[src/rtl/ps2_key_tracker.sv]
// ps2_key_tracker
//   Sits between the PS/2 byte receiver and the seven-segment display logic.
//   It decodes make, break, E0-extended and typematic-repeat byte sequences,
//   and it keeps a table of up to NUM_SLOTS keys that are held at the same time.
//
// Ports
//   clk, rst   clock; asynchronous active-high reset
//   ps2_data   received scan-code byte, qualified by ps2_valid
//   ps2_valid  one-cycle strobe for ps2_data
//   clr        synchronous clear of table, counters and flags (wins over ps2_valid)
//   seg_en     display enable while any key is held
//   last_key   {ext, code} of the most recent new make (kept after release)
//   key_down   1-cycle pulse: a new key entered the table
//   key_up     1-cycle pulse: a held key was released
//   key_rpt    1-cycle pulse: a make arrived for a key that is already held
//   press_cnt  wrapping count of new makes accepted into the table
//   held_cnt   number of occupied slots
//   ovf        sticky: a new make found no free slot
//   proto_err  1-cycle pulse: illegal byte after a prefix

// One table entry: it holds one {ext, code} key and matches it against the
// decoded key of the current byte.
module ps2_key_slot (
  input  logic       clk,
  input  logic       rst,
  input  logic       clr,
  input  logic       set,
  input  logic       rel,
  input  logic [8:0] key_in,
  output logic       busy,
  output logic       match
);
  logic [8:0] key_q;

  always_ff @(posedge clk or posedge rst) begin
    if (rst) begin
      busy  <= 1'b0;
      key_q <= '0;
    end else if (clr) begin
      busy  <= 1'b0;
    end else if (set) begin
      busy  <= 1'b1;
      key_q <= key_in;
    end else if (rel) begin
      busy  <= 1'b0;
    end
  end

  assign match = busy && (key_q == key_in);
endmodule

module ps2_key_tracker #(
  parameter  int NUM_SLOTS = 4,
  parameter  int CNT_W     = 8,
  localparam int HW        = $clog2(NUM_SLOTS + 1)
) (
  input  logic             clk,
  input  logic             rst,
  input  logic [7:0]       ps2_data,
  input  logic             ps2_valid,
  input  logic             clr,
  output logic             seg_en,
  output logic [8:0]       last_key,
  output logic             key_down,
  output logic             key_up,
  output logic             key_rpt,
  output logic [CNT_W-1:0] press_cnt,
  output logic [HW-1:0]    held_cnt,
  output logic             ovf,
  output logic             proto_err
);
  typedef struct packed {
    logic       ext;
    logic [7:0] code;
  } key_t;

  typedef enum logic [1:0] {WAIT, EXT, BRK, EXT_BRK} state_t;

  localparam logic [HW-1:0]    H_ONE = HW'(1);
  localparam logic [CNT_W-1:0] C_ONE = CNT_W'(1);

  state_t state, state_nx;

  logic is_e0, is_f0, is_ctrl;
  logic mk, bk, perr;
  key_t key;

  logic [NUM_SLOTS-1:0] busy_vec, match_vec, set_vec, rel_vec;
  logic hit, full, found;
  logic new_mk, rpt, mk_full, brk_hit;

  // These control and response bytes never carry a key code.
  always_comb begin
    is_ctrl = 1'b0;
    case (ps2_data)
      8'h00, 8'hAA, 8'hEE, 8'hFA, 8'hFC, 8'hFD, 8'hFE, 8'hFF: is_ctrl = 1'b1;
      default: is_ctrl = 1'b0;
    endcase
  end

  assign is_e0 = (ps2_data == 8'hE0);
  assign is_f0 = (ps2_data == 8'hF0);

  // Sequence decoder
  always_comb begin
    state_nx = state;
    mk       = 1'b0;
    bk       = 1'b0;
    perr     = 1'b0;
    key      = '{ext: 1'b0, code: ps2_data};
    if (ps2_valid) begin
      case (state)
        WAIT: begin
          if (is_e0)         state_nx = EXT;
          else if (is_f0)    state_nx = BRK;
          else if (!is_ctrl) mk = 1'b1;
        end
        EXT: begin
          state_nx = WAIT;
          if (is_f0)                 state_nx = EXT_BRK;
          else if (is_e0 || is_ctrl) perr = 1'b1;
          else begin
            mk      = 1'b1;
            key.ext = 1'b1;
          end
        end
        BRK: begin
          state_nx = WAIT;
          // A prefix sent out of order (F0 E0) is tolerated as E0 F0.
          if (is_e0)                 state_nx = EXT_BRK;
          else if (is_f0 || is_ctrl) perr = 1'b1;
          else                       bk = 1'b1;
        end
        default: begin
          state_nx = WAIT;
          if (is_e0 || is_f0 || is_ctrl) perr = 1'b1;
          else begin
            bk      = 1'b1;
            key.ext = 1'b1;
          end
        end
      endcase
    end
    if (clr) begin
      state_nx = WAIT;
      mk       = 1'b0;
      bk       = 1'b0;
      perr     = 1'b0;
    end
  end

  always_ff @(posedge clk or posedge rst) begin
    if (rst) state <= WAIT;
    else     state <= state_nx;
  end

  // Slot table
  genvar g;
  generate
    for (g = 0; g < NUM_SLOTS; g++) begin : g_slot
      ps2_key_slot u_slot (
        .clk    (clk),
        .rst    (rst),
        .clr    (clr),
        .set    (set_vec[g]),
        .rel    (rel_vec[g]),
        .key_in (key),
        .busy   (busy_vec[g]),
        .match  (match_vec[g])
      );
    end
  endgenerate

  assign hit     = |match_vec;
  assign full    = &busy_vec;
  assign new_mk  = mk && !hit && !full;
  assign rpt     = mk && hit;
  assign mk_full = mk && !hit && full;
  assign brk_hit = bk && hit;

  // A new make goes to the lowest-index free slot. A break releases the one
  // matching slot. The same key is never stored twice.
  always_comb begin
    set_vec = '0;
    found   = 1'b0;
    for (int i = 0; i < NUM_SLOTS; i++) begin
      if (new_mk && !busy_vec[i] && !found) begin
        set_vec[i] = 1'b1;
        found      = 1'b1;
      end
    end
    rel_vec = bk ? match_vec : '0;
  end

  always_ff @(posedge clk or posedge rst) begin
    if (rst) begin
      key_down  <= 1'b0;
      key_up    <= 1'b0;
      key_rpt   <= 1'b0;
      proto_err <= 1'b0;
      press_cnt <= '0;
      held_cnt  <= '0;
      ovf       <= 1'b0;
      last_key  <= '0;
    end else begin
      key_down  <= new_mk;
      key_up    <= brk_hit;
      key_rpt   <= rpt;
      proto_err <= perr;
      if (clr) begin
        press_cnt <= '0;
        held_cnt  <= '0;
        ovf       <= 1'b0;
        last_key  <= '0;
      end else begin
        if (new_mk) begin
          press_cnt <= press_cnt + C_ONE;
          held_cnt  <= held_cnt + H_ONE;
          last_key  <= key;
        end
        if (brk_hit) held_cnt <= held_cnt - H_ONE;
        if (mk_full) ovf <= 1'b1;
      end
    end
  end

  assign seg_en = (held_cnt != '0);
endmodule

[config.mk]
export PLATFORM = asap7
export DESIGN_NAME = ps2_key_tracker
export DESIGN_NICKNAME = d
export VERILOG_FILES = /design/src/rtl/ps2_key_tracker.sv
export SDC_FILE = /design/constraint.sdc
export NUM_CORES = 1
export LEC_CHECK = 0
export BUFFER_PORTS_ARGS = -buffer_cell BUFx2_ASAP7_75t_R
export CORE_AREA = 1 1 13.4 12.3
export CORNER = TC
export CTS_CLUSTER_SIZE = 30
export DETAILED_ROUTE_END_ITERATION = 8
export DIE_AREA = 0 0 14.4 13.3
export HOLD_SLACK_MARGIN = 3.0
export SETUP_SLACK_MARGIN = 2.0
export SLEW_MARGIN = 20
export SYNTH_ARGS = -nofsm -noshare
export SYNTH_HDL_FRONTEND = slang
export SYNTH_SLANG_ARGS = --single-unit
export TNS_END_PERCENT = 1
[constraint.sdc]
# times in ps, capacitances in fF
create_clock -name clk -period 500 [get_ports clk]
set_input_delay 25 -clock clk [delete_from_list [all_inputs] [get_ports clk]]
set_output_delay 25 -clock clk [all_outputs]
set_load 1 [all_outputs]
==> flow_summary_export.csv, run 1 <==
group,metric,value,unit
cells_and_area,syn_to_final_growth,14.93,%
place,place_inst,603,
floorplanning,num_io_pins,38,
critical_path,setup.worst_path.start_class,"flip-flop",
global_route,grt_pass1_wl,1953,um
synthesis,ys_types,40,
timing,hold_viol,0,
routing,post-route-drc-count,0,
clock_network,h-tree-depth,3,
clock_network,cts.root.buffer_cell,"BUFx4",
cells_and_area,nets,555,
critical_path,crit_type,"flip-flop to flip-flop",
routing,wl_per_cell,1.925,um
cells_and_area,antenna_cells,0,
synthesis,ys_top_cells_by_count,"67 x DFFASRHQNx1, 60 x INVx1, 34 x AO21x1, 33 x AND3x1, 33 x NAND2x1",
timing,worstMarginPinSlew,172.1,ps
routing,via_per_inst,6.775,
routing,ant_nets,0,
synthesis,syn_area_per_cell,0.1406,um^2
pwr,p_leak,49.40,nW
cells_and_area,fin_util,0.5076,
global_route,grt_pass1_vias,3853,
synthesis,yosysSeqAreaShare,0.4201,
timing,period_share,0.8138,
synthesis,synth_area_leader_cell,"DFFASRHQNx1",
min_path,hold_path.class,"primary input to flip-flop",
critical_path,r2r.worst_path.cells,9,
floorplanning,die_h,13.30,um
synthesis,synth_seq_cells,67,
critical_path,critical_path.max_fanout,19,
floorplanning,dieArea,191.5,um^2
routing,vias,4268,
cells_and_area,fill_cells,712,
pwr,power_density,5657,nW/um^2
critical_path,reg2reg_to,"g_slot[1].u_slot.key_q[1]",
synthesis,syn_inst,430,
clock_network,cts_buffers,9,
routing,drt_iter0_markers,97,
routing,totalWireLength,1213,um
clock_network,clkSinkCount,67,
timing,slew_viol_final,0,
pwr,peakVddDrop,1.618,mV
timing,period_minus_slack,406.9,ps
outcome,status,"finished clean",
critical_path,crit_arrival,453,ps
timing,finClkSkew,3.930,ps
job,drv_cap,0,
synthesis,synth_ff_type,"DFFASRHQNx1",
synthesis,yosysMostFrequentCell,"DFFASRHQNx1",
critical_path,r2r_slack,93,ps
place,hpwlAfterDp,886.1,um
place,dp_slack,43.21,ps
synthesis,synth_area_leaders,"DFFASRHQNx1 42%, OA21x2 5.2%, AO21x1 4.9%",
clock_network,clock_latency,63,ps
timing,tns,0,ps
global_route,grt_max_degree,39,
clock_network,clk_pin_slew,21,ps
cells_and_area,final_cells,630,
global_route,grt_usage,0.07922,
critical_path,cp-endpoint,"g_slot[1].u_slot.key_q[1]",
floorplanning,std_cell_rows,41,
synthesis,syn_area,60.46,um^2
global_route,grt_overflow_total,0,
place,gp_congestion,0.5592,
routing,dr.pass1.iters,4,
floorplanning,core,136.9,um^2
clock_network,clockBufferDepth,2,
timing,setup_viol,0,
place,io_buffers,37,
critical_path,endpoint_kind,"flip-flop",
floorplanning,start_util,0.4417,
critical_path,critPathLaunch,"state[0]",
clock_network,cts_tree,"built",
timing,fmax,2.457,GHz
cells_and_area,drive_gt1_frac,0.3102,
synthesis,async_flop_share,1.000,
timing,slew_headroom,0.4622,
timing,rsz0062_at_grt,"no",
critical_path,reg2reg_from,"state[0]",
floorplanning,fp.dieW,14.40,um
timing,setup_ws,93.08,ps
synthesis,synth_top_area_share,0.4201,
timing,hold_slack,7.725,ps
critical_path,crit_required,546,ps
synthesis,yosys_warnings,1,
==> layout by cell type, fill, tap and decap left out, types with 8 or more instances in the layout <==
cell type / n
BUFx4: 9
NOR2x1: 8
OR4x1: 11
BUFx3: 15
AOI21x1: 13
XOR2x2: 15
TIEHIx1: 67
NAND2x1: 33
DFFASRHQNx1: 67
OR3x1: 18
AND3x1: 33
AO21x1: 34
XNOR2x2: 18
INVx1: 59
OA21x2: 31
AND2x2: 8
BUFx2: 50
AND4x1: 12
==> registers in the layout, indices dropped and copies added, names as in the netlist <==
register and count:
press_cnt 8, last_key 9, key_down 1, g_slot.u_slot.key_q 36, ovf 1, state 2
key_rpt 1, key_up 1, held_cnt 3, proto_err 1, g_slot.u_slot.busy 4
==> routing by layer <==
layer  wire length (um)  GRT usage
M7                    0          0
M6                    0          0
M4                  103    0.02911
M3                  574     0.1501
M5                   16    0.01485
M2                  519     0.1956
==> metrics by stage <==
step	power, mW	instance area (um^2)
after floorplan	0.2680	63.35
after global placement	0.2810	66.98
after global routing	0.4079	69.49
after CTS	0.3951	69.34
final	0.3931	69.49
after detailed placement	0.2820	66.98
==> cell type report <==
class | instances | area [um^2] | share of cell area
Multi-Input combinational cell | 274 | 29.55 | 0.4253
Clock buffer | 13 | 1.473 | 0.02119
Tap cell | 82 | 2.391 | 0.03441
Inverter | 61 | 2.697 | 0.03882
Timing Repair Buffer | 63 | 4.811 | 0.06924
Sequential cell | 67 | 25.40 | 0.3655
Tie cell | 67 | 2.931 | 0.04217
Clock inverter | 3 | 0.2333 | 0.003357
==> where the power goes <==
part           total, mW  switching, mW  internal, mW
combinational      0.114         0.0483        0.0656
sequential         0.166         0.0176         0.148
clock              0.113         0.0577        0.0553
==> worst max-delay path, stage by stage (launching register included) <==
cell	delay, ps
DFFASRHQNx1	59
INVx1	31
AND2x2	26
AND4x2	61
XNOR2x2	49
AO21x1	28
OR5x1	48
BUFx3	37
NAND2x1	21
OA21x2	24
==> kinds of logic (layout without fill, tap and decap cells) <==
logic type	count (synthesis)	after routing	synth area share
simple gates	140	140	0.2185
compound gates	98	98	0.1741
buf+inv	88	140	0.09043
flops	67	67	0.4201
xor+xnor	36	36	0.09621
other cells	1	67	0.0007234
==> worst min-delay path by stage <==
stage / from / endpoint / depth (start not counted) / slack, ps
after floorplan: clr / held_cnt[0] / 2 / 48
after global placement: ps2_data[7] / last_key[7] / 2 / 60
after detailed placement: ps2_data[7] / last_key[7] / 2 / 60
after CTS: ps2_valid / state[1] / 3 / 3
after global routing: ps2_data[7] / last_key[7] / 3 / 4
final: ps2_data[7] / last_key[7] / 3 / 8
==> timing repair <==
action                    CTS  global route
hold endpoints to repair   47             2
hold buffers                9             2
setup buffers               0             0
gates resized for setup     0             0
No activity file was read; power rests on OpenSTA's default activity.
==> run 2, diff against run 1 <==
ABC_AREA = 1   (was unset)
CORE_AREA = 1 1 13.6 12.5   (was 1 1 13.4 12.3)
DIE_AREA = 0 0 14.6 13.5   (was 0 0 14.4 13.3)
PLACE_DENSITY = 0.66   (was unset)
clock period = 340 ps   (was 500 ps; I/O delays follow)
==> run 2 against run 1 <==
Against the previous run:
- the run now ends with negative setup slack unresolved
- clock power rose by 47%
- clock skew fell by 0.28 ps
- global-route usage increased by 0.13 points
- power is 61% higher
- first-iteration DRC count is 89% higher
- critical endpoint is now g_slot[2].u_slot.key_q[3]
==> flow_summary_export.csv, run 2 <==
group,metric,value,unit
clock_network,clkSinkCount,67,
routing,post-route-drc-count,0,
place,io_buffers,37,
pwr,power.total,0.6334,mW
pwr,p_clk_frac,0.262,
floorplanning,core,142.1,um^2
synthesis,synth_area_leader_cell,"DFFASRHQNx1",
synthesis,yosysSeqAreaShare,0.4066,
critical_path,crit_arrival,405,ps
global_route,grt_pass1_vias,4061,
outcome,violations,"negative setup slack",
critical_path,setup.worst_path.start_class,"flip-flop",
outcome,status,"finished, violations left",
synthesis,ys_top_cells_by_count,"67 x DFFASRHQNx1, 63 x INVx1, 48 x AO21x1, 43 x NOR2x1, 41 x NAND2x1",
timing,finClkSkew,3.650,ps
synthesis,syn_area,62.46,um^2
timing,slew_viol_final,0,
critical_path,path_buf_inv,3,
routing,wl_per_cell,1.726,um
timing,period_share,1.059,
critical_path,critical_path.slowest_cell,"DFFASRHQNx1",
critical_path,crit_path_cell_trace,"XNOR2x2 -> INVx1 -> AND3x1 -> AND3x1 -> INVx1 -> AOI21x1 -> NOR2x2 -> NAND3x2 -> NOR2x2 -> BUFx4f -> AO21x1 -> NAND2x1",
timing,worstMarginPinSlew,214.9,ps
synthesis,synth_top_area_share,0.4066,
critical_path,r2r.worst_path.cells,12,
floorplanning,die_h,13.50,um
clock_network,h-tree-depth,3,
routing,vias,4370,
timing,period_minus_slack,360.1,ps
pwr,p_leak,59.29,nW
cells_and_area,final_common_cell,"BUFx3",
global_route,grt_overflow_total,0,
cells_and_area,top_regs,"g_slot.u_slot.key_q (36), last_key (9), press_cnt (8)",
synthesis,synth_ff_type,"DFFASRHQNx1",
pwr,p_sw_frac,0.3139,
routing,totalWireLength,1227,um
timing,slew_headroom,0.3284,
critical_path,crit_type,"flip-flop to flip-flop",
pwr,power_frac_comb,0.344,
routing,drt_iter0_markers,183,
synthesis,async_flop_share,1.000,
clock_network,clock_latency,63,ps
routing,wl_m3,610,um
place,dp_slack,-42.68,ps
cells_and_area,nets,635,
synthesis,ys_types,33,
routing,dr.pass1.iters,5,
place,hpwlAfterDp,916.8,um
critical_path,critical_path.max_fanout,8,
cells_and_area,fin_util,0.5434,
timing,fmax,2.777,GHz
synthesis,synth_area_leaders,"DFFASRHQNx1 41%, AO21x1 6.7%, XOR2x2 6.2%",
routing,via_per_inst,6.146,
timing,setup_viol,55,
cells_and_area,drive_gt1_frac,0.3509,
critical_path,cp.depth,12,
critical_path,slowest_delay,63,ps
timing,setup_ws,-20.15,ps
clock_network,clk_pin_slew,21,ps
pwr,peakVddDrop,3.677,mV
global_route,grt_usage,0.08050,
place,gp_congestion,0.5580,
synthesis,synth_seq_cells,67,
min_path,hold_path.class,"primary input to asynchronous set/reset pin",
synthesis,syn_area_per_cell,0.1388,um^2
timing,hold_viol,0,
cells_and_area,fill_cells,751,
synthesis,synth-adder-area-share,0,
floorplanning,start_util,0.4397,
cells_and_area,antenna_cells,0,
cells_and_area,top_register,"g_slot.u_slot.key_q",
cells_and_area,syn_to_final_growth,23.60,%
job,drv_cap,0,
pwr,power_density,8205,nW/um^2
clock_network,clockBufferDepth,2,
global_route,grt_pass1_wl,2015,um
routing,drt-m2-wl,505,um
timing,tns,-756.2,ps
routing,dr_wl_m4,92,um
clock_network,cts_tree,"built",
synthesis,synth_compound_area_frac,0.1510,
cells_and_area,layout_common_cells,"69 x BUFx3, 67 x DFFASRHQNx1, 67 x TIEHIx1",
floorplanning,num_io_pins,38,
cells_and_area,final_cells,711,
critical_path,endpoint_kind,"flip-flop",
place,postPlaceCellArea,74.59,um^2
floorplanning,fp.dieW,14.60,um
cells_and_area,final_area,77.20,um^2
global_route,grt_max_degree,68,
place,place_inst,689,
pwr,p_switching,0.1988,mW
synthesis,yosysMostFrequentCell,"DFFASRHQNx1",
synthesis,synth_xor_area_frac,0.09244,
synthesis,synth-simple-area-share,0.2547,
routing,ant_nets,0,
critical_path,crit_required,385,ps
timing,rsz0062_at_grt,"yes",
pwr,pwr-share-seq,0.394,
cells_and_area,largest_register_ffs,36,
synthesis,synth_comb_area_leader,"simple AND/OR/NAND/NOR gates",
synthesis,yosys_warnings,1,
clock_network,cts_buffers,9,
floorplanning,dieArea,197.1,um^2
critical_path,critPathTopFamily,"simple AND/OR/NAND/NOR gates",
clock_network,cts.root.buffer_cell,"BUFx4",
timing,hold_slack,4.888,ps
pwr,power.internal,0.4345,mW
floorplanning,std_cell_rows,42,
synthesis,syn_inst,450,
run 2: cell count changes after synthesis, sizes merged, moves of 10 or more:
cell   previous run  this run
AND3             34        19
AND4             13         0
AO21             34        49
INV              61        73
NAND2            34        45
NOR2              8        49
OA21             31         5
OR3              18        29
OR4              11         1
run 2: worst paths after layout:
check	startpoint	to	slack, ps
max in group asynchronous	rst	g_slot[2].u_slot.key_q[4]	280
worst min-delay path	rst	press_cnt[7]	5
worst max register to register	g_slot[3].u_slot.key_q[7]	g_slot[2].u_slot.key_q[3]	-20
min in group clk	ps2_data[4]	last_key[4]	8
worst min register to register	press_cnt[3]	press_cnt[3]	57
worst max-delay path	g_slot[3].u_slot.key_q[7]	g_slot[2].u_slot.key_q[3]	-20
run 2: what timing repair did:
| item | CTS | global route |
|---|---|---|
| cloned | 1 | 1 |
| setup buffers | 0 | 1 |
| hold buffers | 4 | 0 |
| pin swaps | 7 | 6 |
| hold endpoints to repair | 7 | 0 |
| gates resized for setup | 5 | 3 |
| endpoints found under the setup margin | 59 | 59 |
run 2: tightest hold or removal path, cell delays in order:
cell and delay (ps):
BUFx2 16, INVx2 6, BUFx3 74
run 2: area by class of cell:
cell class	instances	area, um^2	share of cell area
flip-flops and latches	67	25.40	0.3290
clock buffers	14	1.618	0.02096
inverters	73	3.499	0.04533
multi-input cells	292	31.80	0.4119
well taps	84	2.449	0.03173
clock inverters	1	0.07290	0.0009443
tie cells	67	2.931	0.03796
repair buffers	113	9.433	0.1222
run 2: layer usage:
metal  up-vias  part of all wire  global-route usage
M4          28             0.075             0.02809
M7           -                 0                   0
M6           0                 0                   0
M2        2460              0.41              0.1863
M3         177              0.50              0.1628
M5           0             0.015             0.01551
M1        1705                 -                   -
run 2: kinds of logic after synthesis:
logic type	count (synthesis)
other	1
AO/OA/AOI/OAI	91
AND/OR/NAND/NOR	163
flip-flops	67
buffers and inverters	92
XOR/XNOR	36
run 2: power groups by stage:
stage	clock, mW	sequential [mW]	combinational [mW]
finish	0.166	0.250	0.218
global route	0.177	0.252	0.229
CTS	0.169	0.250	0.217
detailed placement	0	0.255	0.215
global placement	0	0.254	0.213
floorplan	0	0.254	0.164
